Note: the PDK is modified. The flow below ran on IHP SG13G2 with a modified .lib file, in which the cells' delays, pin capacitances and power were randomly rescaled. The results are therefore not those of the original IHP SG13G2. The other PDK files (.lef, .gds, wire RC) are unchanged.

`src/rtl/jtag_lock_ctrl.sv`:
```
// JTAG debug lock sequencer: fixed-latency key check, failure counting and lockout.
// Define JTAG_LOCK_PERM_LOCKOUT_EN to make lockout terminal (exit only via resetn).
module jtag_lock_ctrl #(
  parameter int unsigned KEY_W       = 32,
  parameter int unsigned CMP_LAT     = 4,
  parameter int unsigned MAX_FAIL    = 3,
  parameter int unsigned LOCKOUT_CYC = 1024
) (
  input  logic                              clk,
  input  logic                              resetn,
  input  logic                              unlock_req,
  input  logic [KEY_W-1:0]                  key_in,
  input  logic [KEY_W-1:0]                  fuse_key,
  input  logic                              relock,
  output logic                              lock_jtag_status,
  output logic                              busy,
  output logic                              unlock_ok,
  output logic                              unlock_fail,
  output logic                              lockout,
  output logic [$clog2(MAX_FAIL+1)-1:0]     fail_cnt
);

  localparam int unsigned FW = $clog2(MAX_FAIL + 1);
  localparam int unsigned CW = (CMP_LAT > 1) ? $clog2(CMP_LAT) : 1;

  localparam logic [1:0] StLocked   = 2'd0;
  localparam logic [1:0] StCheck    = 2'd1;
  localparam logic [1:0] StUnlocked = 2'd2;
  localparam logic [1:0] StLockout  = 2'd3;

  logic [1:0]       state_q, state_d;
  logic [CW-1:0]    cnt_q, cnt_d;
  logic [KEY_W-1:0] key_q, key_d;
  logic [FW-1:0]    fail_cnt_q, fail_cnt_d, fail_inc;
  logic             ok_d, fail_d;
  logic             lock_q, busy_q, ok_q, fail_q, lockout_q;

`ifndef JTAG_LOCK_PERM_LOCKOUT_EN
  localparam int unsigned TW = (LOCKOUT_CYC > 1) ? $clog2(LOCKOUT_CYC) : 1;
  logic [TW-1:0] timer_q, timer_d;
`endif

  assign fail_inc = (fail_cnt_q == FW'(MAX_FAIL)) ? fail_cnt_q : fail_cnt_q + FW'(1);

  always_comb begin
    state_d    = state_q;
    cnt_d      = cnt_q;
    key_d      = key_q;
    fail_cnt_d = fail_cnt_q;
    ok_d       = 1'b0;
    fail_d     = 1'b0;
`ifndef JTAG_LOCK_PERM_LOCKOUT_EN
    timer_d    = timer_q;
`endif
    case (state_q)
      StLocked: begin
        if (unlock_req) begin
          key_d   = key_in;
          cnt_d   = CW'(CMP_LAT - 1);
          state_d = StCheck;
        end
      end
      StCheck: begin
        if (cnt_q != '0) begin
          cnt_d = cnt_q - CW'(1);
        end else begin
          // Key is wiped on the decision edge whatever the outcome.
          key_d = '0;
          if (key_q == fuse_key) begin
            state_d    = StUnlocked;
            ok_d       = 1'b1;
            fail_cnt_d = '0;
          end else begin
            fail_d     = 1'b1;
            fail_cnt_d = fail_inc;
            if (fail_inc == FW'(MAX_FAIL)) begin
              state_d = StLockout;
`ifndef JTAG_LOCK_PERM_LOCKOUT_EN
              timer_d = TW'(LOCKOUT_CYC - 1);
`endif
            end else begin
              state_d = StLocked;
            end
          end
        end
      end
      StUnlocked: begin
        if (relock) state_d = StLocked;
      end
      StLockout: begin
`ifndef JTAG_LOCK_PERM_LOCKOUT_EN
        if (timer_q != '0) begin
          timer_d = timer_q - TW'(1);
        end else begin
          state_d    = StLocked;
          fail_cnt_d = '0;
        end
`endif
      end
      default: state_d = StLocked;
    endcase
  end

  always_ff @(posedge clk) begin
    if (resetn) begin
      state_q    <= StLocked;
      cnt_q      <= '0;
      key_q      <= '0;
      fail_cnt_q <= '0;
      lock_q     <= 1'b1;
      busy_q     <= 1'b0;
      ok_q       <= 1'b0;
      fail_q     <= 1'b0;
      lockout_q  <= 1'b0;
`ifndef JTAG_LOCK_PERM_LOCKOUT_EN
      timer_q    <= '0;
`endif
    end else begin
      state_q    <= state_d;
      cnt_q      <= cnt_d;
      key_q      <= key_d;
      fail_cnt_q <= fail_cnt_d;
      // Status outputs are registered copies of the next-state decode.
      lock_q     <= (state_d != StUnlocked);
      busy_q     <= (state_d == StCheck);
      ok_q       <= ok_d;
      fail_q     <= fail_d;
      lockout_q  <= (state_d == StLockout);
`ifndef JTAG_LOCK_PERM_LOCKOUT_EN
      timer_q    <= timer_d;
`endif
    end
  end

  assign lock_jtag_status = lock_q;
  assign busy             = busy_q;
  assign unlock_ok        = ok_q;
  assign unlock_fail      = fail_q;
  assign lockout          = lockout_q;
  assign fail_cnt         = fail_cnt_q;

endmodule

```
`config.mk`:
```
export PLATFORM = ihp-sg13g2
export DESIGN_NAME = jtag_lock_ctrl
export DESIGN_NICKNAME = d
export VERILOG_FILES = /design/src/rtl/jtag_lock_ctrl.sv
export SDC_FILE = /design/constraint.sdc
export NUM_CORES = 1
export LEC_CHECK = 0
export BUFFER_PORTS_ARGS = -buffer_cell sg13g2_buf_2
export CAP_MARGIN = 5
export CORE_ASPECT_RATIO = 0.7
export CORE_UTILIZATION = 49
export DETAILED_ROUTE_END_ITERATION = 6
export HOLD_SLACK_MARGIN = 0.15
export LIB_FILES = /design/modified/sg13g2_stdcell_typ_1p20V_25C.lib
export PLACE_DENSITY_LB_ADDON = 0.05
export SLEW_MARGIN = 20
export SYNTH_ARGS = -nofsm -noshare
export SYNTH_HDL_FRONTEND = slang
export SYNTH_SLANG_ARGS = --single-unit
```
`constraint.sdc`:
```
create_clock -name clk -period 1.8 [get_ports clk]
set_input_delay 0.18 -clock clk [delete_from_list [all_inputs] [get_ports clk]]
set_output_delay 0.18 -clock clk [all_outputs]
set_load 0.005 [all_outputs]
```
`ihp-sg13g2_excerpts/config.mk`:
```
# Some lines of ihp-sg13g2/config.mk
# A value set with ?= is a default, which the design's own settings replace.
export DONT_USE_CELLS += \
sg13g2_lgcp_1 \
sg13g2_sighold \
sg13g2_slgcp_1 \
sg13g2_dfrbp_2
export IO_PLACER_V ?= Metal2
export IO_PLACER_H ?= Metal3
export MIN_ROUTING_LAYER    ?= Metal2
export MAX_ROUTING_LAYER    ?= Metal5
```
`ihp-sg13g2_excerpts/tech.lef`:
```
# Some lines of ihp-sg13g2/lef/sg13g2_tech.lef
LAYER Metal2
  TYPE ROUTING ;
  DIRECTION VERTICAL ;
  PITCH 0.48 ;
  WIDTH 0.20 ;
END Metal2
LAYER Metal3
  TYPE ROUTING ;
  DIRECTION HORIZONTAL ;
  PITCH 0.42 ;
  WIDTH 0.20 ;
END Metal3
LAYER Metal4
  TYPE ROUTING ;
  DIRECTION VERTICAL ;
  PITCH 0.48 ;
  WIDTH 0.20 ;
END Metal4
LAYER Metal5
  TYPE ROUTING ;
  DIRECTION HORIZONTAL ;
  PITCH 0.42 ;
  WIDTH 0.20 ;
END Metal5
# Some lines of ihp-sg13g2/lef/sg13g2_stdcell.lef
SITE CoreSite
  CLASS CORE ;
  SIZE 0.48 BY 3.78 ;
END CoreSite
```
`ihp-sg13g2_excerpts/setRC.tcl`:
```
# Some lines of ihp-sg13g2/setRC.tcl
# Resistance in kohm and capacitance in pF, per um of wire. Final timing uses extracted values instead.
set_layer_rc -layer Metal2 -resistance 2.53519E-03 -capacitance 1.69121E-04
set_layer_rc -layer Metal3 -resistance 1.54329E-03 -capacitance 1.82832E-04
set_layer_rc -layer Metal4 -resistance 6.31424E-04 -capacitance 1.66454E-04
set_layer_rc -layer Metal5 -resistance 6.84051E-04 -capacitance 8.57431E-05
set_wire_rc -signal -resistance 2.07259E-03 -capacitance 1.73072E-04
set_wire_rc -clock -resistance 2.48603E-03 -capacitance 1.44812E-04
```
`ihp-sg13g2_excerpts/modified/cells.lib`:
```
/* modified .lib (not the original values) */
/* Excerpt of the modified library that the flow read. It holds, for a selection of cell families,
   the type with the most instances after synthesis of the first run. It also covers part of the
   worst setup path after synthesis of the first run. Delay tables are given for some arcs of that
   path, cut to the rows and columns near its slews and loads. The other tables are samples, cut to
   their first index points. Everything else is left out. */
/* /design/modified/sg13g2_stdcell_typ_1p20V_25C.lib (modified) */
library (sg13g2_stdcell_typ_1p20V_25C) {
  delay_model : table_lookup;
  capacitive_load_unit (1,pf);
  leakage_power_unit : "1pW";
  time_unit : "1ns";
  voltage_unit : "1V";
  nom_voltage : 1.2;
  power_lut_template (POWER_7x7ds1) {
    variable_1 : input_transition_time;
    variable_2 : total_output_net_capacitance;
  }
  lu_table_template (TIMING_DELAY_7x7ds1) {
    variable_1 : input_net_transition;
    variable_2 : total_output_net_capacitance;
  }
  power_lut_template (passive_POWER_7x1ds1) {
    variable_1 : input_transition_time;
  }
  cell (sg13g2_a21oi_1) {
    area : 9.072;
    pin (Y) {
      direction : "output";
      function : "!((A1*A2)+B1)";
      timing () {
        related_pin : "A2";
        timing_sense : negative_unate;
        timing_type : combinational;
        cell_rise (TIMING_DELAY_7x7ds1) {
          index_1 ("0.0966, 0.174, 0.3294");
          index_2 ("0.001, 0.0234");
          values ( \
            "0.124687, 0.329456", \
            "0.150204, 0.371214", \
            "0.18354, 0.444836" \
          );
        }
      }
    }
    pin (A1) {
      direction : "input";
      capacitance : 0.00316462;
    }
    pin (A2) {
      direction : "input";
      capacitance : 0.00320196;
    }
    pin (B1) {
      direction : "input";
      capacitance : 0.0030222;
    }
  }
  cell (sg13g2_a22oi_1) {
    area : 10.8486;
    cell_leakage_power : 174.97;
    pin (Y) {
      direction : "output";
      function : "!((A1*A2)+(B1*B2))";
      internal_power () {
        related_pin : "B2";
        rise_power (POWER_7x7ds1) {
          index_1 ("0.0186, 0.0966, 0.174");
          index_2 ("0.001, 0.0234, 0.039");
          values ( \
            "0.00304233, 0.00332961, 0.00331574", \
            "0.002731, 0.00306377, 0.0031348", \
            "0.00279261, 0.00304095, 0.00303091" \
          );
        }
      }
    }
    pin (A1) {
      direction : "input";
      capacitance : 0.00325879;
    }
    pin (A2) {
      direction : "input";
      capacitance : 0.00325047;
    }
    pin (B1) {
      direction : "input";
      capacitance : 0.00318976;
    }
    pin (B2) {
      direction : "input";
      capacitance : 0.00316616;
    }
  }
  cell (sg13g2_and2_1) {
    area : 9.072;
    cell_leakage_power : 129.353;
    pin (X) {
      direction : "output";
      function : "(A*B)";
      timing () {
        related_pin : "A";
        timing_sense : positive_unate;
        timing_type : combinational;
        cell_rise (TIMING_DELAY_7x7ds1) {
          index_1 ("0.0186, 0.0966, 0.174");
          index_2 ("0.001, 0.0234, 0.039");
          values ( \
            "0.104087, 0.212079, 0.280692", \
            "0.154625, 0.264145, 0.332639", \
            "0.187789, 0.298606, 0.367455" \
          );
        }
      }
    }
    pin (A) {
      direction : "input";
      capacitance : 0.00261884;
    }
    pin (B) {
      direction : "input";
      capacitance : 0.0026122;
    }
  }
  cell (sg13g2_buf_1) {
    area : 7.2576;
    cell_leakage_power : 94.8726;
    pin (X) {
      direction : "output";
      function : "A";
    }
    pin (A) {
      direction : "input";
      capacitance : 0.00230866;
    }
  }
  cell (sg13g2_buf_8) {
    area : 23.5872;
    pin (X) {
      direction : "output";
      function : "A";
      timing () {
        related_pin : "A";
        timing_sense : positive_unate;
        timing_type : combinational;
        cell_fall (TIMING_DELAY_7x7ds1) {
          index_1 ("0.0186, 0.0966");
          index_2 ("0.001, 0.1872");
          values ( \
            "0.110321, 0.225022", \
            "0.175346, 0.292164" \
          );
        }
      }
    }
    pin (A) {
      direction : "input";
      capacitance : 0.0087371;
    }
  }
  cell (sg13g2_dfrbpq_1) {
    area : 48.9888;
    cell_leakage_power : 495.201;
    pin (Q) {
      direction : "output";
      function : "IQ";
      timing () {
        related_pin : "CLK";
        timing_sense : non_unate;
        timing_type : rising_edge;
        cell_fall (TIMING_DELAY_7x7ds1) {
          index_1 ("0.0186, 0.0966");
          index_2 ("0.001, 0.0234");
          values ( \
            "0.169714, 0.23003", \
            "0.211083, 0.271538" \
          );
        }
      }
    }
    pin (CLK) {
      direction : "input";
      capacitance : 0.0026312;
      internal_power () {
        rise_power (passive_POWER_7x1ds1) {
          index_1 ("0.0186, 0.0966");
          values ( \
            "0.0130352, 0.0125794" \
          );
        }
      }
    }
    pin (D) {
      direction : "input";
      capacitance : 0.00134864;
    }
    pin (RESET_B) {
      direction : "input";
      capacitance : 0.00483233;
    }
    ff (IQ,IQN) {
      clear : "RESET_B'";
      clocked_on : "CLK";
      next_state : "D";
    }
  }
  cell (sg13g2_inv_1) {
    area : 5.4432;
    cell_leakage_power : 74.3438;
    pin (Y) {
      direction : "output";
      function : "!(A)";
      timing () {
        related_pin : "A";
        timing_sense : negative_unate;
        timing_type : combinational;
        cell_rise (TIMING_DELAY_7x7ds1) {
          index_1 ("0.0186, 0.0966, 0.174");
          index_2 ("0.001, 0.0234, 0.039");
          values ( \
            "0.0324922, 0.134137, 0.202456", \
            "0.0629368, 0.201259, 0.2723", \
            "0.0781457, 0.254427, 0.333754" \
          );
        }
      }
    }
    pin (A) {
      direction : "input";
      capacitance : 0.00301082;
    }
  }
  cell (sg13g2_nand3_1) {
    area : 9.072;
    pin (Y) {
      direction : "output";
      function : "!(A*B*C)";
      timing () {
        related_pin : "B";
        timing_sense : negative_unate;
        timing_type : combinational;
        cell_fall (TIMING_DELAY_7x7ds1) {
          index_1 ("0.174, 0.3294, 0.6408");
          index_2 ("0.001, 0.0234");
          values ( \
            "0.126332, 0.33354", \
            "0.1566, 0.40417", \
            "0.198541, 0.518353" \
          );
        }
      }
    }
    pin (A) {
      direction : "input";
      capacitance : 0.0037149;
    }
    pin (B) {
      direction : "input";
      capacitance : 0.00388224;
    }
    pin (C) {
      direction : "input";
      capacitance : 0.00384313;
    }
  }
  cell (sg13g2_nand4_1) {
    area : 10.8864;
    cell_leakage_power : 108.97;
    pin (Y) {
      direction : "output";
      function : "!(A*B*C*D)";
    }
    pin (A) {
      direction : "input";
      capacitance : 0.00370363;
    }
    pin (B) {
      direction : "input";
      capacitance : 0.00388334;
    }
    pin (C) {
      direction : "input";
      capacitance : 0.0039075;
    }
    pin (D) {
      direction : "input";
      capacitance : 0.00386915;
    }
  }
  cell (sg13g2_nor2_1) {
    area : 7.2576;
    cell_leakage_power : 77.1189;
    pin (Y) {
      direction : "output";
      function : "!(A+B)";
    }
    pin (A) {
      direction : "input";
      capacitance : 0.00389207;
    }
    pin (B) {
      direction : "input";
      capacitance : 0.0037364;
    }
  }
  cell (sg13g2_nor3_2) {
    area : 16.3296;
    pin (Y) {
      direction : "output";
      function : "!(A+B+C)";
      timing () {
        related_pin : "C";
        timing_sense : negative_unate;
        timing_type : combinational;
        cell_rise (TIMING_DELAY_7x7ds1) {
          index_1 ("0.174, 0.3294");
          index_2 ("0.001, 0.0468, 0.078");
          values ( \
            "0.123173, 0.460769, 0.663471", \
            "0.15198, 0.548028, 0.756881" \
          );
        }
      }
    }
    pin (A) {
      direction : "input";
      capacitance : 0.0073724;
    }
    pin (B) {
      direction : "input";
      capacitance : 0.0073623;
    }
    pin (C) {
      direction : "input";
      capacitance : 0.00713197;
    }
  }
  cell (sg13g2_o21ai_1) {
    area : 9.072;
    cell_leakage_power : 127.906;
    pin (Y) {
      direction : "output";
      function : "!((A1+A2)*B1)";
      timing () {
        related_pin : "A1";
        timing_sense : negative_unate;
        timing_type : combinational;
        cell_rise (TIMING_DELAY_7x7ds1) {
          index_1 ("0.0186, 0.0966");
          index_2 ("0.001, 0.0234");
          values ( \
            "0.0648363, 0.216918", \
            "0.0924879, 0.248351" \
          );
        }
      }
    }
    pin (A1) {
      direction : "input";
      capacitance : 0.00323669;
    }
    pin (A2) {
      direction : "input";
      capacitance : 0.00320698;
    }
    pin (B1) {
      direction : "input";
      capacitance : 0.00308124;
    }
  }
  cell (sg13g2_or3_1) {
    area : 12.7008;
    cell_leakage_power : 185.323;
    pin (X) {
      direction : "output";
      function : "(A+B+C)";
      timing () {
        related_pin : "A";
        timing_sense : positive_unate;
        timing_type : combinational;
        cell_rise (TIMING_DELAY_7x7ds1) {
          index_1 ("0.0186, 0.0966");
          index_2 ("0.001, 0.0234, 0.039");
          values ( \
            "0.0619741, 0.126909, 0.168871", \
            "0.101224, 0.166538, 0.208461" \
          );
        }
      }
    }
    pin (A) {
      direction : "input";
      capacitance : 0.00272394;
    }
    pin (B) {
      direction : "input";
      capacitance : 0.00265401;
    }
    pin (C) {
      direction : "input";
      capacitance : 0.00252323;
    }
  }
  cell (sg13g2_tiehi) {
    area : 7.2576;
    cell_leakage_power : 85.3572;
    pin (L_HI) {
      direction : "output";
      function : "1";
    }
  }
  cell (sg13g2_xnor2_1) {
    area : 14.5152;
    cell_leakage_power : 288.255;
    pin (Y) {
      direction : "output";
      function : "!(A^B)";
      timing () {
        related_pin : "A";
        timing_sense : non_unate;
        timing_type : combinational;
        cell_rise (TIMING_DELAY_7x7ds1) {
          index_1 ("0.0186, 0.0966");
          index_2 ("0.001, 0.0234, 0.039");
          values ( \
            "0.0669072, 0.22929, 0.339907", \
            "0.100783, 0.268857, 0.379921" \
          );
        }
      }
      internal_power () {
        related_pin : "B";
        rise_power (POWER_7x7ds1) {
          index_1 ("0.0186, 0.0966");
          index_2 ("0.001, 0.0234, 0.039");
          values ( \
            "0.0070001, 0.00697101, 0.00681219", \
            "0.00670337, 0.00684211, 0.00680839" \
          );
        }
      }
    }
    pin (A) {
      direction : "input";
      capacitance : 0.00742076;
    }
    pin (B) {
      direction : "input";
      capacitance : 0.00671657;
    }
  }
}
```
The following results are with the modified .lib, not the original.
## After elaboration in Yosys (flattened, before gate mapping)

Cells that the tools add are included.

- Flip-flop bits (word level): 53
- Output and inout bits: 7
- Bits of input ports: 68
- Logic and storage cells: 65

- Eq/ne operators: 16
- Mux-type cells: 25
- Bitwise logic cells: 1
- Add/sub/neg operators: 3
- Reduce and logical (&&, ||, !) cells: 10

Operators by type and width:

| cell | number |
|---|---|
| two-way mux 32 bit | 2 |
| one-hot mux 32 bit (2 select lines) | 1 |
| two-way mux 10 bit | 4 |
| equality test 32 bit | 1 |
| two-way mux 2 bit | 12 |
| one-hot mux 10 bit (2 select lines) | 1 |
| inequality test 2 bit (second input constant) | 8 |
| equality test 2 bit (second input constant) | 5 |
| nonzero test 10 bit | 1 |
| subtractor 10 x 1 -> 10 bit (second input constant) | 1 |
| AND reduction 3 bit | 3 |
| one-hot mux 2 bit (2 select lines) | 2 |
| one-hot mux 2 bit (4 select lines) | 1 |
| nonzero test 2 bit | 3 |
| AND reduction 5 bit | 1 |
| equality test 2 x 1 -> 1 bit (second input constant) | 2 |
| OR reduction 3 bit | 1 |
| adder 2 x 1 -> 2 bit (second input constant) | 1 |
| logical NOT 2 bit | 1 |
| two-way mux 1 bit | 2 |
| subtractor 2 x 1 -> 2 bit (second input constant) | 1 |
| inverter 1 bit | 1 |

## Longest topological paths before layout

Gate-level depths: netlist of the first run.

- Depth after elaboration: 8
- Mapped depth: 8
- Depth with buffers taken out: 6

## Worst setup path after synthesis of the first run

No wires, ideal clock.

- Path kind: register to register
- Start: register timer_q[0]
- End: register fail_cnt_q[0], in the netlist fail_cnt[0]
- Path slack: -0.153 ns
- Clock period less this slack: 1.953 ns
- Stages on the path, launching flop included: 8
- Path buffers: 1
- Arrival: 1.796 ns
- Data required time: 1.643 ns
- Setup time: 0.157 ns
- Path through: dfrbpq_1 -> buf_8 -> nor4_2 -> nand3_1 -> nor3_2 -> a21o_2 -> nand4_1 -> a21oi_1

- Longest elaborated chain between the ends: 3

Ends and longest elaborated chain:

| element | line | RTL |
|---|---|---|
| from (decl) | 40 | `logic [TW-1:0] timer_q, timer_d;` |
| from (signal assigned) | 130 | `timer_q <= timer_d;` |
| nonzero test 10 bit | 92 | `if (timer_q != '0) begin` |
| inequality test 2 bit (no line) | -- |  |
| AND reduction 3 bit (no line) | -- |  |
| to (signal assigned) | 122 | `fail_cnt_q <= fail_cnt_d;` |
| to (decl) | 34 | `logic [FW-1:0] fail_cnt_q, fail_cnt_d, fail_inc;` |

Every way passes these cells.
A chain may end at the register's enable or synchronous reset.

## Worst setup path in the final report of the first run

- Start: register key_q[18]
- End: register timer_q[8]

- Longest elaborated chain between the ends: 3

Ends and longest elaborated chain:

| element | line | RTL |
|---|---|---|
| from (decl) | 33 | `logic [KEY_W-1:0] key_q, key_d;` |
| from (signal assigned) | 121 | `key_q <= key_d;` |
| equality test 32 bit | 69 | `if (key_q == fuse_key) begin` |
| inequality test 2 bit (no line) | -- |  |
| AND reduction 5 bit (no line) | -- |  |

Every way passes these cells.

## Cells and area after synthesis of the first run, for the excerpt's cell types

Instances and area:

| cell type | number | total area (um^2) |
|---|---|---|
| dfrbpq_1 | 53 | 2596.4 |
| nor2_1 | 42 | 304.8 |
| xnor2_1 | 32 | 464.5 |
| a22oi_1 | 32 | 347.2 |
| a21oi_1 | 22 | 199.6 |
| o21ai_1 | 15 | 136.1 |
| nand4_1 | 13 | 141.5 |
| buf_1 | 10 | 72.6 |
| inv_1 | 7 | 38.1 |
| nand3_1 | 5 | 45.4 |
| and2_1 | 4 | 36.3 |
| nor3_2 | 2 | 32.7 |
| or3_1 | 2 | 25.4 |
| buf_8 | 1 | 23.6 |
| tiehi | 1 | 7.3 |
| other types (18) | 43 | 462.7 |
| all cells | 284 | 4934.0 |

## Slew, load and delay along the worst setup path after synthesis of the first run

No wires, ideal clock.

- Path kind: register to register
- Launch clock arrival: 0.0000 ns

Arc by arc:

| cell type | timing arc | edges | input slew (ns) | load (pF) | cell delay (ns) | output arrival (ns) |
|---|---|---|---|---|---|---|
| dfrbpq_1 | CLK to Q | rise to fall | 0.0000 | 0.0086 | 0.1803 | 0.1803 |
| buf_8 | A to X | fall to fall | 0.0399 | 0.0318 | 0.1472 | 0.3274 |
| nor4_2 | A to Y | fall to rise | 0.0492 | 0.0283 | 0.4196 | 0.7470 |
| nand3_1 | B to Y | rise to fall | 0.4346 | 0.0160 | 0.3535 | 1.1005 |
| nor3_2 | C to Y | fall to rise | 0.2676 | 0.0063 | 0.1838 | 1.2843 |
| a21o_2 | A2 to X | rise to rise | 0.1636 | 0.0073 | 0.2358 | 1.5201 |
| nand4_1 | C to Y | rise to fall | 0.0565 | 0.0032 | 0.1427 | 1.6628 |
| a21oi_1 | A2 to Y | fall to rise | 0.1138 | 0.0013 | 0.1335 | 1.7963 |

- Arrival: 1.7963 ns
- Data required time: 1.6433 ns
- Path slack: -0.1530 ns

The following results are with the modified .lib, not the original.
==> results by group, run 1 <==
Job
  – Maxcap violations: 0

Timing
  – Worst hold slack across all endpoints: 0.267 ns
  – Remaining max-slew budget at the tightest pin: 83.5%
  – Pin slew with the least headroom to its limit: 0.413 ns
  – Min Tclk post-route: 1.99 ns
  – Top achievable clock speed: 502 MHz
  – Final period util: 111%
  – Clock Skew: 0.0112 ns
  – Final Hold Vio Count: 0
  – Slew Limit Fails: 0
  – Smallest setup slack after layout: -0.192 ns
  – Setup TNS: -1.39 ns
  – Pins over their fanout limit: 0
  – # setup viols final: 15
  – Unrepaired setup endpoints after global routing: yes

Layout
  – Core occupancy in the finished layout: 76.1%
  – Post-route standard cell area excluding fillers: 7220 µm²
  – Diode count: 0
  – Post-layout nets: 577
  – Final Non-Filler Cells: 510
  – Synthesis-to-finish area growth: 46.3%
  – Fraction of layout instances using a drive strength above 1: 25.9%

Outcome
  – Status: finished with violations
  – Violated checks: negative setup slack

Clocking
  – CTS tree: done
  – H-tree Lvls: 3
  – Clock-pin transition on the worst setup and hold timing paths: 0.09 ns
  – Insertion delay to the later sink of the worst-skew pair: 0.46 ns
  – Cts bufs inserted: 9
  – Root Buffer Master: buf_4
  – CTS Buffer Depth: 2
  – Clock tree sinks: 53

Worst setup path
  – Kind of start point of the critical path: flip-flop
  – Data required time of the worst path: 2.11 ns
  – Maximum net fanout on the critical path: 4
  – Cell type group with the largest total delay on the critical path: buffers and inverters
  – Critical path's largest stage delay: 0.29 ns
  – Most frequent cell on the critical path: buf_2
  – Chain of cells forming the critical path: xnor2_1, nand4_1, nor4_2, buf_2, a21oi_2, buf_2, o21ai_1, a21oi_1
  – WP data arrival: 2.30 ns
  – CP Buf/Inv Count: 2
  – Sort of element at the end of the critical path: flip-flop
  – Slowest-stage cell, CP: nor4_2
  – Critical Setup Path Class: flip-flop to flip-flop

Global routing
  – Number of antenna violations at the first check in global routing: 0
  – Global-route wire length before repair: 17900 µm
  – Total gr overflow: 0
  – Via count of the first global-routing pass: 2867
  – Total track usage: 8.67%
  – Largest net degree at the start of global routing: 9

Logic synthesis
  – Synth cell types: 33
  – Compound-Gate Fraction of Synth Area: 15.8%
  – Area share of the largest cell type after synthesis: 52.6%
  – Number of synthesis warnings: 1
  – Simple-gate area share of the yosys netlist: 18.1%
  – Multiplexer area fraction after synthesis: 0%
  – Synthesized-area fraction occupied by xor and xnor cells: 9.41%
  – Area of the mapped netlist: 4940 µm²
  – Main combinational cell family by area after synthesis: simple AND/OR/NAND/NOR gates
  – Gate count of the mapped netlist: 284
  – Cell type contributing the most total cell area after synthesis: dfrbpq_1
  – Top cells by area, synth: dfrbpq_1 (53%), xnor2_1 (9.4%), a22oi_1 (7.0%)
  – Per-instance average area after synthesis: 17.4 µm²
  – Post-synthesis register bit count: 53
  – Part of the Yosys area used for sequential elements: 52.6%

Hold path
  – Worst hold path type: input port to flip-flop

Placed design
  – Area post-placement: 6360 µm²
  – Count of input and output buffers: 74
  – Gp weighted congestion: 0.518
  – Post-placement setup slack: -0.318 ns
  – Final HPWL DP: 8510 µm
  – Number of placed instances, taps included: 460

Die
  – Die boundary width: 155 µm
  – Total number of placement rows: 21
  – Starting density of the core: 52.0%
  – Die ar.: 18400 µm²
  – Die Ht: 119 µm
  – Well Taps: 0
  – Core Box Area: 9490 µm²
  – Number of top-level pins: 75

Routing
  – Average vias per placed instance: 5.45
  – Total wirelength of the detailed-routed design: 11600 µm
  – Remaining DRCs: 0
  – Detailed router's first-iteration violation count: 123
  – Number of nets with antenna violations after detailed routing: 0
  – DRT Pass-1 Iters: 5
  – Vias post-DR: 2780
  – Wire length per cell: 22.8 µm

Power and ir drop
  – Worst voltage drop across the vdd grid: 8030 µV
  – Total power after layout: 2.84 mW
  – Leakage: 234 nW
  – Total power per unit cell area: 393 nW/µm²
==> cell usage in the layout, fill, tap and decap left out, types with 4 or more instances in the layout <==
cell type / instances
buf_1: 59
a21oi_1: 15
nand2_1: 8
dfrbpq_1: 43
o21ai_1: 15
dlygate4sd3_1: 33
a22oi_1: 32
a21oi_2: 7
nor2_1: 41
dfrbpq_2: 10
nand3_1: 5
tiehi: 53
nor4_2: 5
nor2b_1: 4
buf_4: 9
inv_1: 7
nand4_1: 13
buf_2: 86
and2_1: 4
xnor2_1: 32
nor3_1: 4
==> final timing paths <==
kind,startpoint,slack (ns),depth (start not counted),endpoint
worst max-delay path,key_q[18]$_SDFFE_PP0P_,-0.19,8,timer_q[8]$_SDFFE_PP0P_
worst min-delay path,resetn,0.27,3,key_q[21]$_SDFFE_PP0P_
worst max register to register,key_q[18]$_SDFFE_PP0P_,-0.19,8,timer_q[8]$_SDFFE_PP0P_
worst min register to register,cnt_q[1]$_SDFFE_PP0P_,0.42,2,cnt_q[1]$_SDFFE_PP0P_
==> cell usage after synthesis, drive strengths merged <==
cell,n
nand4,13
buf,15
nand3,5
or3,2
o21ai,15
or2,1
dfrbpq,53
a221oi,3
a21oi,22
nand3b,1
nor2b,4
inv,7
nor4,5
tiehi,1
xnor2,32
a21o,4
and2,4
dlygate4sd1,1
nand2b,2
and3,1
nor2,43
nand2,11
nor3,7
a22oi,32
==> sequential cells by signal, summed over array words and instances (netlist names) <==
| signal | cells |
|---|---|
| unlock_ok | 1 |
| fail_cnt | 2 |
| timer_q | 10 |
| state_q | 2 |
| lock_jtag_status | 1 |
| key_q | 32 |
| cnt_q | 2 |
| busy | 1 |
| lockout | 1 |
| unlock_fail | 1 |
==> final cells by class <==
cell class,count,area [µm²]
Sequential cell,53,2610
Fill cell,412,2270
Multi-Input combinational cell,207,2230
Timing Repair Buffer,178,1790
Tie cell,53,385
Clock buffer,12,158
Inverter,7,38.1
==> tightest hold or removal path, cell delays in order <==
cell	delay (ns)
buf_2	0.19
buf_1	0.24
nor2_1	0.09
==> cells by family (layout without fill, tap and decap cells) <==
family,after synthesis,count (layout)
AOI/OAI and AO/OA,76,76
xor gates and xnor gates,32,32
and+or+nand+nor,99,99
DFF,53,53
other,1,53
buffers and inverters,23,197
==> routing by layer <==
layer | up-vias | global-route usage [%] | routed length (µm)
Metal5 | - | 0 | 11
Metal4 | 4 | 0.351 | 443
Metal3 | 91 | 14.3 | 5320
Metal2 | 1229 | 20.9 | 5840
Metal1 | 1456 | - | -
==> power by group <==
group	internal [mW]	switching [mW]	total [mW]
Sequential	1.96	0.0371	2.00
Clock	0.186	0.247	0.434
Combinational	0.189	0.217	0.406
==> what timing repair did <==
action,CTS,global route
endpoints found under the hold margin,33,0
gates resized for setup,17,13
pin swaps,30,20
setup buffers,4,1
setup endpoints to repair,34,32
hold buffers,33,0
(Power assumes the default switching activity.)
==> run 2: changes to the inputs <==
--- a/config.mk
+++ b/config.mk
@@ -8,6 +8,7 @@
 export BUFFER_PORTS_ARGS = -buffer_cell sg13g2_buf_2
 export CAP_MARGIN = 5
 export CORE_ASPECT_RATIO = 0.7
+export CORE_MARGIN = 24
 export CORE_UTILIZATION = 49
 export DETAILED_ROUTE_END_ITERATION = 6
 export HOLD_SLACK_MARGIN = 0.15
The following results are with the modified .lib, not the original.
==> results by group, run 2 (synthesis results as in run 1) <==
Global routing
  – Total gr overflow: 0 (unchanged)
  – Largest net degree at the start of global routing: 9 (unchanged)
  – Total track usage: 7.60% (-1.1 points)
  – Global-route wire length before repair: 19000 µm (+5.9%)
  – Via count of the first global-routing pass: 2923 (+2.0%)
  – Number of antenna violations at the first check in global routing: 0 (unchanged)

Worst setup path
  – Beginning of the worst register-to-register path: key_q[11]$_SDFFE_PP0P_
  – Critical Setup Path Class: flip-flop to flip-flop
  – Sort of element at the end of the critical path: flip-flop
  – Maximum net fanout on the critical path: 7 (+3)
  – Most frequent cell on the critical path: nand4_1
  – Data required time of the worst path: 2.10 ns (about the same)
  – End of the worst register-to-register path: timer_q[1]$_SDFFE_PP0P_
  – Chain of cells forming the critical path: xnor2_1, nand4_1, nor4_2, buf_2, buf_1, nand2_2, buf_8, nand4_1, a221oi_1
  – Kind of start point of the critical path: flip-flop
  – CP Buf/Inv Count: 3 (+1)
  – FF-to-FF setup slack: -0.29 ns (-0.10 ns)
  – WP data arrival: 2.39 ns (+0.09 ns)
  – Critical path's largest stage delay: 0.29 ns (about the same)
  – Cell type group with the largest total delay on the critical path: simple AND/OR/NAND/NOR gates
  – Depth of the worst register-to-register path: 9 (+1)
  – Slowest-stage cell, CP: nand4_1

Timing
  – Pin slew with the least headroom to its limit: 0.362 ns (-0.0518 ns)
  – Worst hold slack across all endpoints: 0.375 ns (+0.109 ns)
  – Top achievable clock speed: 479 MHz (-4.7%)
  – Remaining max-slew budget at the tightest pin: 85.6% (+2.1 points)
  – Final period util: 116% (+5.4 points)
  – Setup TNS: -2.87 ns (-1.48 ns)
  – Clock Skew: 0.0118 ns (+0.000549 ns)
  – Unrepaired setup endpoints after global routing: yes
  – Pins over their fanout limit: 0 (unchanged)
  – Smallest setup slack after layout: -0.289 ns (-0.0972 ns)
  – Min Tclk post-route: 2.09 ns (+0.0972 ns)
  – Final Hold Vio Count: 0 (unchanged)
  – Slew Limit Fails: 0 (unchanged)
  – # setup viols final: 18 (+3)

Routing
  – Total wirelength of the detailed-routed design: 12400 µm (+7.0%)
  – DRT Metal2 WL: 6440 µm (+10%)
  – Metal4 WL: 407 µm (-8.1%)
  – Vias post-DR: 2801 (+0.76%)
  – Detailed router's first-iteration violation count: 179 (+46%)
  – Wire length per cell: 24.2 µm (+6.2%)
  – Metal3 wire length: 5570 µm (+4.9%)
  – Remaining DRCs: 0 (unchanged)
  – DRT Pass-1 Iters: 4 (-1)
  – Average vias per placed instance: 5.45 (about the same)
  – Number of nets with antenna violations after detailed routing: 0 (unchanged)

Layout
  – Diode count: 0 (unchanged)
  – Leading registers by flop count: key_q x32, timer_q x10
  – Fill cells: 396 (-3.9%)
  – Most frequent cells in the layout: buf_2 (84), buf_1 (57), tiehi (53)
  – Synthesis-to-finish area growth: 49.1%
  – Sequential cell area: 2620 µm² (+0.35%)
  – Final Non-Filler Cells: 514 (+0.78%)
  – Most common cell after layout, fill and taps aside: buf_2
  – Biggest register: key_q
  – Post-layout nets: 581 (+0.69%)
  – Number of flip-flops in the largest register: 32 (unchanged)
  – Fraction of layout instances using a drive strength above 1: 27.2% (+1.4 points)
  – Post-route standard cell area excluding fillers: 7360 µm² (+1.9%)
  – Area of combinational cells with multiple inputs: 2210 µm² (-0.89%)

Die
  – Die Ht: 132 µm (+11%)
  – Total number of placement rows: 21 (unchanged)
  – Core Box Area: 9490 µm² (unchanged)
  – Die boundary width: 168 µm (+8.4%)
  – Number of top-level pins: 75 (unchanged)
  – Well Taps: 0 (unchanged)
  – Die ar.: 22200 µm² (+20%)
  – Starting density of the core: 52.0% (unchanged)

Outcome
  – Status: finished with violations
  – Violated checks: negative setup slack

Power and ir drop
  – Worst voltage drop across the vdd grid: 5070 µV (-37%)
  – Leakage: 231 nW (-1.2%)
  – Total power after layout: 2.86 mW (+0.70%)
  – Total power per unit cell area: 389 nW/µm² (-1.2%)

Placed design
  – Count of input and output buffers: 74 (unchanged)
  – Number of placed instances, taps included: 455 (-1.1%)
  – Gp weighted congestion: 0.528 (+2.0%)
  – Area post-placement: 6400 µm² (+0.57%)
  – Final HPWL DP: 9320 µm (+9.5%)

Clocking
  – H-tree Lvls: 3 (unchanged)
  – Clock-pin transition on the worst setup and hold timing paths: 0.09 ns (about the same)
  – Root Buffer Master: buf_4
  – CTS Buffer Depth: 2 (unchanged)
  – Insertion delay to the later sink of the worst-skew pair: 0.46 ns (about the same)
  – Clock tree sinks: 53 (unchanged)
  – CTS tree: done
  – Cts bufs inserted: 9 (unchanged)

Hold path
  – Min-delay src: unlock_req
  – Sink of the worst hold path: cnt_q[1]$_SDFFE_PP0P_
  – Worst hold path type: input port to flip-flop
  – Number of stages on the worst hold path: 6 (+3)

Job
  – Maxcap violations: 0 (unchanged)
run 2: cell count changes in the layout (fill, tap and decap cells not counted), sizes merged:
cell | before | now
dlygate4sd3 | 33 | 34
buf | 157 | 160
run 2: tightest hold or removal path, cell delays in order:
cell and delay (ns):
buf_2 0.10, inv_1 0.07, nor3_2 0.08, buf_2 0.19
nand2b_1 0.08, a21oi_1 0.10
run 2: power by group:
| part | total [mW] | switching (mW) | internal, mW |
|---|---|---|---|
| Clock | 0.440 | 0.253 | 0.186 |
| Combinational | 0.417 | 0.212 | 0.205 |
| Sequential | 2.00 | 0.0385 | 1.96 |
| Total | 2.86 | 0.504 | 2.35 |
run 2: layout make-up:
cell class	count	share of cell area (%)
Sequential cell	53	35.7
Tie cell	53	5.23
Timing Repair Buffer	182	26.4
Clock buffer	12	2.15
Inverter	7	0.518
Multi-Input combinational cell	207	30.1
run 2: how the worst max path moves through the flow:
stage / start / end / slack, ns / cells past startpoint
floorplan: timer_q[0]$_SDFFE_PP0P_ / fail_cnt[0]$_SDFFE_PP0P_ / -0.08 / 7
CTS: key_q[0]$_SDFFE_PP0P_ / timer_q[0]$_SDFFE_PP0P_ / -0.15 / 7
global route: key_q[0]$_SDFFE_PP0P_ / timer_q[1]$_SDFFE_PP0P_ / -0.41 / 9
finish: key_q[11]$_SDFFE_PP0P_ / timer_q[1]$_SDFFE_PP0P_ / -0.29 / 9
global placement: fuse_key[12] / lock_jtag_status$_SDFF_PP1_ / -0.25 / 8
detailed placement: fuse_key[27] / timer_q[0]$_SDFFE_PP0P_ / -0.29 / 8
run 2: routing by layer:
layer | track usage (%) | share of wire (%)
Metal5 | 0 | 0.024
Metal2 | 18.3 | 52
Metal4 | 0.263 | 3.3
Metal3 | 12.5 | 45
run 2: metrics by stage:
| stage | util [%] | setup WS, ns |
|---|---|---|
| 6_report | 77.5 | -0.289 |
| 5_1_grt | 77.5 | -0.410 |
| 4_1_cts | 75.9 | -0.151 |
| 3_5_place_dp | 67.4 | -0.294 |
| 3_3_place_gp | 67.4 | -0.252 |
| 2_1_floorplan | - | -0.0761 |
run 2: timing repair:
item	in CTS	in global routing
resized for setup	18	15
setup endpoints to repair	46	40
setup buffers	5	8
pin swaps	25	14
hold buffers	34	0
endpoints found under the hold margin	36	0
==> run 3: changes to the inputs <==
--- a/config.mk
+++ b/config.mk
@@ -14,6 +14,7 @@
 export HOLD_SLACK_MARGIN = 0.15
 export LIB_FILES = /design/modified/sg13g2_stdcell_typ_1p20V_25C.lib
 export PLACE_DENSITY_LB_ADDON = 0.05
+export RECOVER_POWER = 100
 export SLEW_MARGIN = 20
 export SYNTH_ARGS = -nofsm -noshare
 export SYNTH_HDL_FRONTEND = slang
The following results are with the modified .lib, not the original.
==> results by group, run 3 (synthesis results as in run 1) <==
Outcome
  – Status: finished with violations
  – Violated checks: negative setup slack

Layout
  – Most common cell after layout, fill and taps aside: buf_2
  – Most frequent cells in the layout: buf_2 (76), buf_1 (65), tiehi (53)
  – Fraction of layout instances using a drive strength above 1: 25.5% (-1.8 points)
  – Fill cells: 405 (+2.3%)
  – Synthesis-to-finish area growth: 48.5%
  – Post-route standard cell area excluding fillers: 7330 µm² (-0.37%)
  – Biggest register: key_q
  – Post-layout nets: 581 (unchanged)
  – Number of flip-flops in the largest register: 32 (unchanged)
  – Leading registers by flop count: key_q x32, timer_q x10
  – Diode count: 0 (unchanged)

Routing
  – Wire length per cell: 24.1 µm (-0.25%)
  – Remaining DRCs: 0 (unchanged)
  – Detailed router's first-iteration violation count: 178 (-0.56%)
  – Number of nets with antenna violations after detailed routing: 0 (unchanged)
  – Vias post-DR: 2791 (-0.36%)
  – DRT Pass-1 Iters: 4 (unchanged)
  – Total wirelength of the detailed-routed design: 12400 µm (-0.25%)
  – Average vias per placed instance: 5.43 (-0.36%)

Global routing
  – Global-route wire length before repair: 19000 µm (unchanged)
  – Total gr overflow: 0 (unchanged)
  – Via count of the first global-routing pass: 2923 (unchanged)
  – Number of antenna violations at the first check in global routing: 0 (unchanged)
  – Total track usage: 7.60% (unchanged)
  – Largest net degree at the start of global routing: 9 (unchanged)

Worst setup path
  – Beginning of the worst register-to-register path: key_q[0]$_SDFFE_PP0P_
  – Kind of start point of the critical path: flip-flop
  – Sort of element at the end of the critical path: flip-flop
  – Critical Setup Path Class: flip-flop to flip-flop
  – Depth of the worst register-to-register path: 9 (unchanged)
  – Maximum net fanout on the critical path: 7 (unchanged)
  – FF-to-FF setup slack: -0.29 ns (about the same)
  – End of the worst register-to-register path: timer_q[1]$_SDFFE_PP0P_
  – Data required time of the worst path: 2.10 ns (about the same)
  – WP data arrival: 2.39 ns (about the same)

Clocking
  – H-tree Lvls: 3 (unchanged)
  – Cts bufs inserted: 9 (unchanged)
  – Insertion delay to the later sink of the worst-skew pair: 0.46 ns (about the same)
  – CTS Buffer Depth: 2 (unchanged)
  – Clock tree sinks: 53 (unchanged)
  – Clock-pin transition on the worst setup and hold timing paths: 0.09 ns (about the same)
  – Root Buffer Master: buf_4
  – CTS tree: done

Power and ir drop
  – Part of the total power dissipated in the clock network: 15.4% (about the same)
  – Total power per unit cell area: 389 nW/µm² (+0.12%)
  – Cell-internal power: 2.35 mW (-0.16%)
  – Leakage: 231 nW (+0.10%)
  – Switching Power: 0.501 mW (-0.69%)
  – Comb pwr share: 14.4% (-0.2 points)
  – Worst voltage drop across the vdd grid: 5310 µV (+4.9%)
  – Part of the total power dissipated in sequential elements: 70.2% (+0.2 points)
  – Fraction of power spent switching nets: 17.6% (-0.078 points)

Die
  – Core Box Area: 9490 µm² (unchanged)
  – Starting density of the core: 52.0% (unchanged)
  – Well Taps: 0 (unchanged)
  – Number of top-level pins: 75 (unchanged)
  – Die Ht: 132 µm (unchanged)
  – Die ar.: 22200 µm² (unchanged)
  – Total number of placement rows: 21 (unchanged)
  – Die boundary width: 168 µm (unchanged)

Timing
  – Min Tclk post-route: 2.09 ns (+0.00293 ns)
  – Unrepaired setup endpoints after global routing: yes
  – Clock Skew: 0.0127 ns (+0.000941 ns)
  – Smallest setup slack after layout: -0.292 ns (-0.00293 ns)
  – Pins over their fanout limit: 0 (unchanged)
  – Top achievable clock speed: 478 MHz (-0.14%)
  – Final period util: 116% (+0.16 points)
  – Pin slew with the least headroom to its limit: 0.365 ns (+0.00309 ns)
  – Slew Limit Fails: 0 (unchanged)
  – # setup viols final: 18 (unchanged)
  – Remaining max-slew budget at the tightest pin: 85.5% (-0.12 points)
  – Final Hold Vio Count: 0 (unchanged)

Placed design
  – Gp weighted congestion: 0.528 (unchanged)
  – Final HPWL DP: 9320 µm (unchanged)
  – Count of input and output buffers: 74 (unchanged)
  – Area post-placement: 6400 µm² (unchanged)
  – Post-placement setup slack: -0.294 ns (unchanged)

Hold path
  – Sink of the worst hold path: timer_q[9]$_SDFFE_PP0P_
  – Number of stages on the worst hold path: 2 (-4)
  – Min-delay src: timer_q[9]$_SDFFE_PP0P_
  – Worst hold path type: flip-flop to flip-flop

Job
  – Maxcap violations: 0 (unchanged)
-- run 3: cell types whose count changed in the layout (fill, tap and decap cells not counted) --
cell	previous run	this run
buf_1	57	65
buf_2	84	76
buf_4	9	10
buf_8	10	9
nor2_1	41	42
nor2_2	2	1
-- run 3: cell type report --
type                       count  area (µm²)  share of cell area [%]
clock buffer                  12         158                    2.15
tie                           53         385                    5.25
inverter                       7        38.1                   0.520
timing repair buffer         182        1920                    26.1
multi-input combinational    207        2210                    30.1
sequential                    53        2620                    35.8
-- run 3: worst max-delay path by stage --
| stage | slack, ns | cells after the start | startpoint | to |
|---|---|---|---|---|
| 3_5_place_dp | -0.29 | 8 | fuse_key[27] | timer_q[0]$_SDFFE_PP0P_ |
| 3_3_place_gp | -0.25 | 8 | fuse_key[12] | lock_jtag_status$_SDFF_PP1_ |
| 4_1_cts | -0.15 | 7 | key_q[0]$_SDFFE_PP0P_ | timer_q[0]$_SDFFE_PP0P_ |
| 5_1_grt | -0.41 | 9 | key_q[0]$_SDFFE_PP0P_ | timer_q[1]$_SDFFE_PP0P_ |
| 2_1_floorplan | -0.08 | 7 | timer_q[0]$_SDFFE_PP0P_ | fail_cnt[0]$_SDFFE_PP0P_ |
| 6_report | -0.29 | 9 | key_q[0]$_SDFFE_PP0P_ | timer_q[1]$_SDFFE_PP0P_ |
-- run 3: per-stage QoR --
| stage | TNS [ns] | instances | power [mW] | utilization [%] | hold WS (ns) |
|---|---|---|---|---|---|
| detailed placement | -5.65 | 455 | 2.38 | 67.4 | 0.379 |
| global placement | -3.21 | 455 | 2.37 | 67.4 | 0.359 |
| CTS | -0.991 | 506 | 2.83 | 75.9 | 0.366 |
| floorplan | -0.161 | 336 | 2.24 | - | 0.338 |
| global route | -6.10 | 514 | 2.94 | 77.3 | 0.435 |
| finish | -2.93 | 514 | 2.85 | 77.3 | 0.404 |
-- run 3: per-layer routing --
layer / global-route usage [%] / routed length, µm / up-vias
Metal1: - / - / 1462
Metal2: 18.3 / 6330 / 1258
Metal3: 12.5 / 5590 / 71
Metal4: 0.263 / 478 / 0
Metal5: 0 / 0 / -
-- run 3: power by group through the flow --
| stage | logic (mW) | registers (mW) | clock network [mW] |
|---|---|---|---|
| final | 0.412 | 2.00 | 0.438 |
| after global routing | 0.452 | 2.00 | 0.489 |
| after CTS | 0.388 | 2.00 | 0.446 |
| after detailed placement | 0.340 | 2.04 | 0 |
| after global placement | 0.332 | 2.04 | 0 |
| after floorplan | 0.202 | 2.04 | 0 |
-- run 3: critical path: stages (launching register included) --
cell      delay [ns]
dfrbpq_2        0.24
xnor2_1         0.14
nand4_1         0.29
nor4_2          0.29
buf_2           0.27
buf_1           0.18
nand2_2         0.11
buf_8           0.19
nand4_1         0.08
a221oi_1        0.16
-- run 3: repair_timing --
action,CTS,global route
endpoints found under the setup margin,46,40
endpoints found under the hold margin,36,0
hold buffers,34,0
resized for setup,18,15
cloned,0,0
pin swaps,25,14
setup buffers,5,8
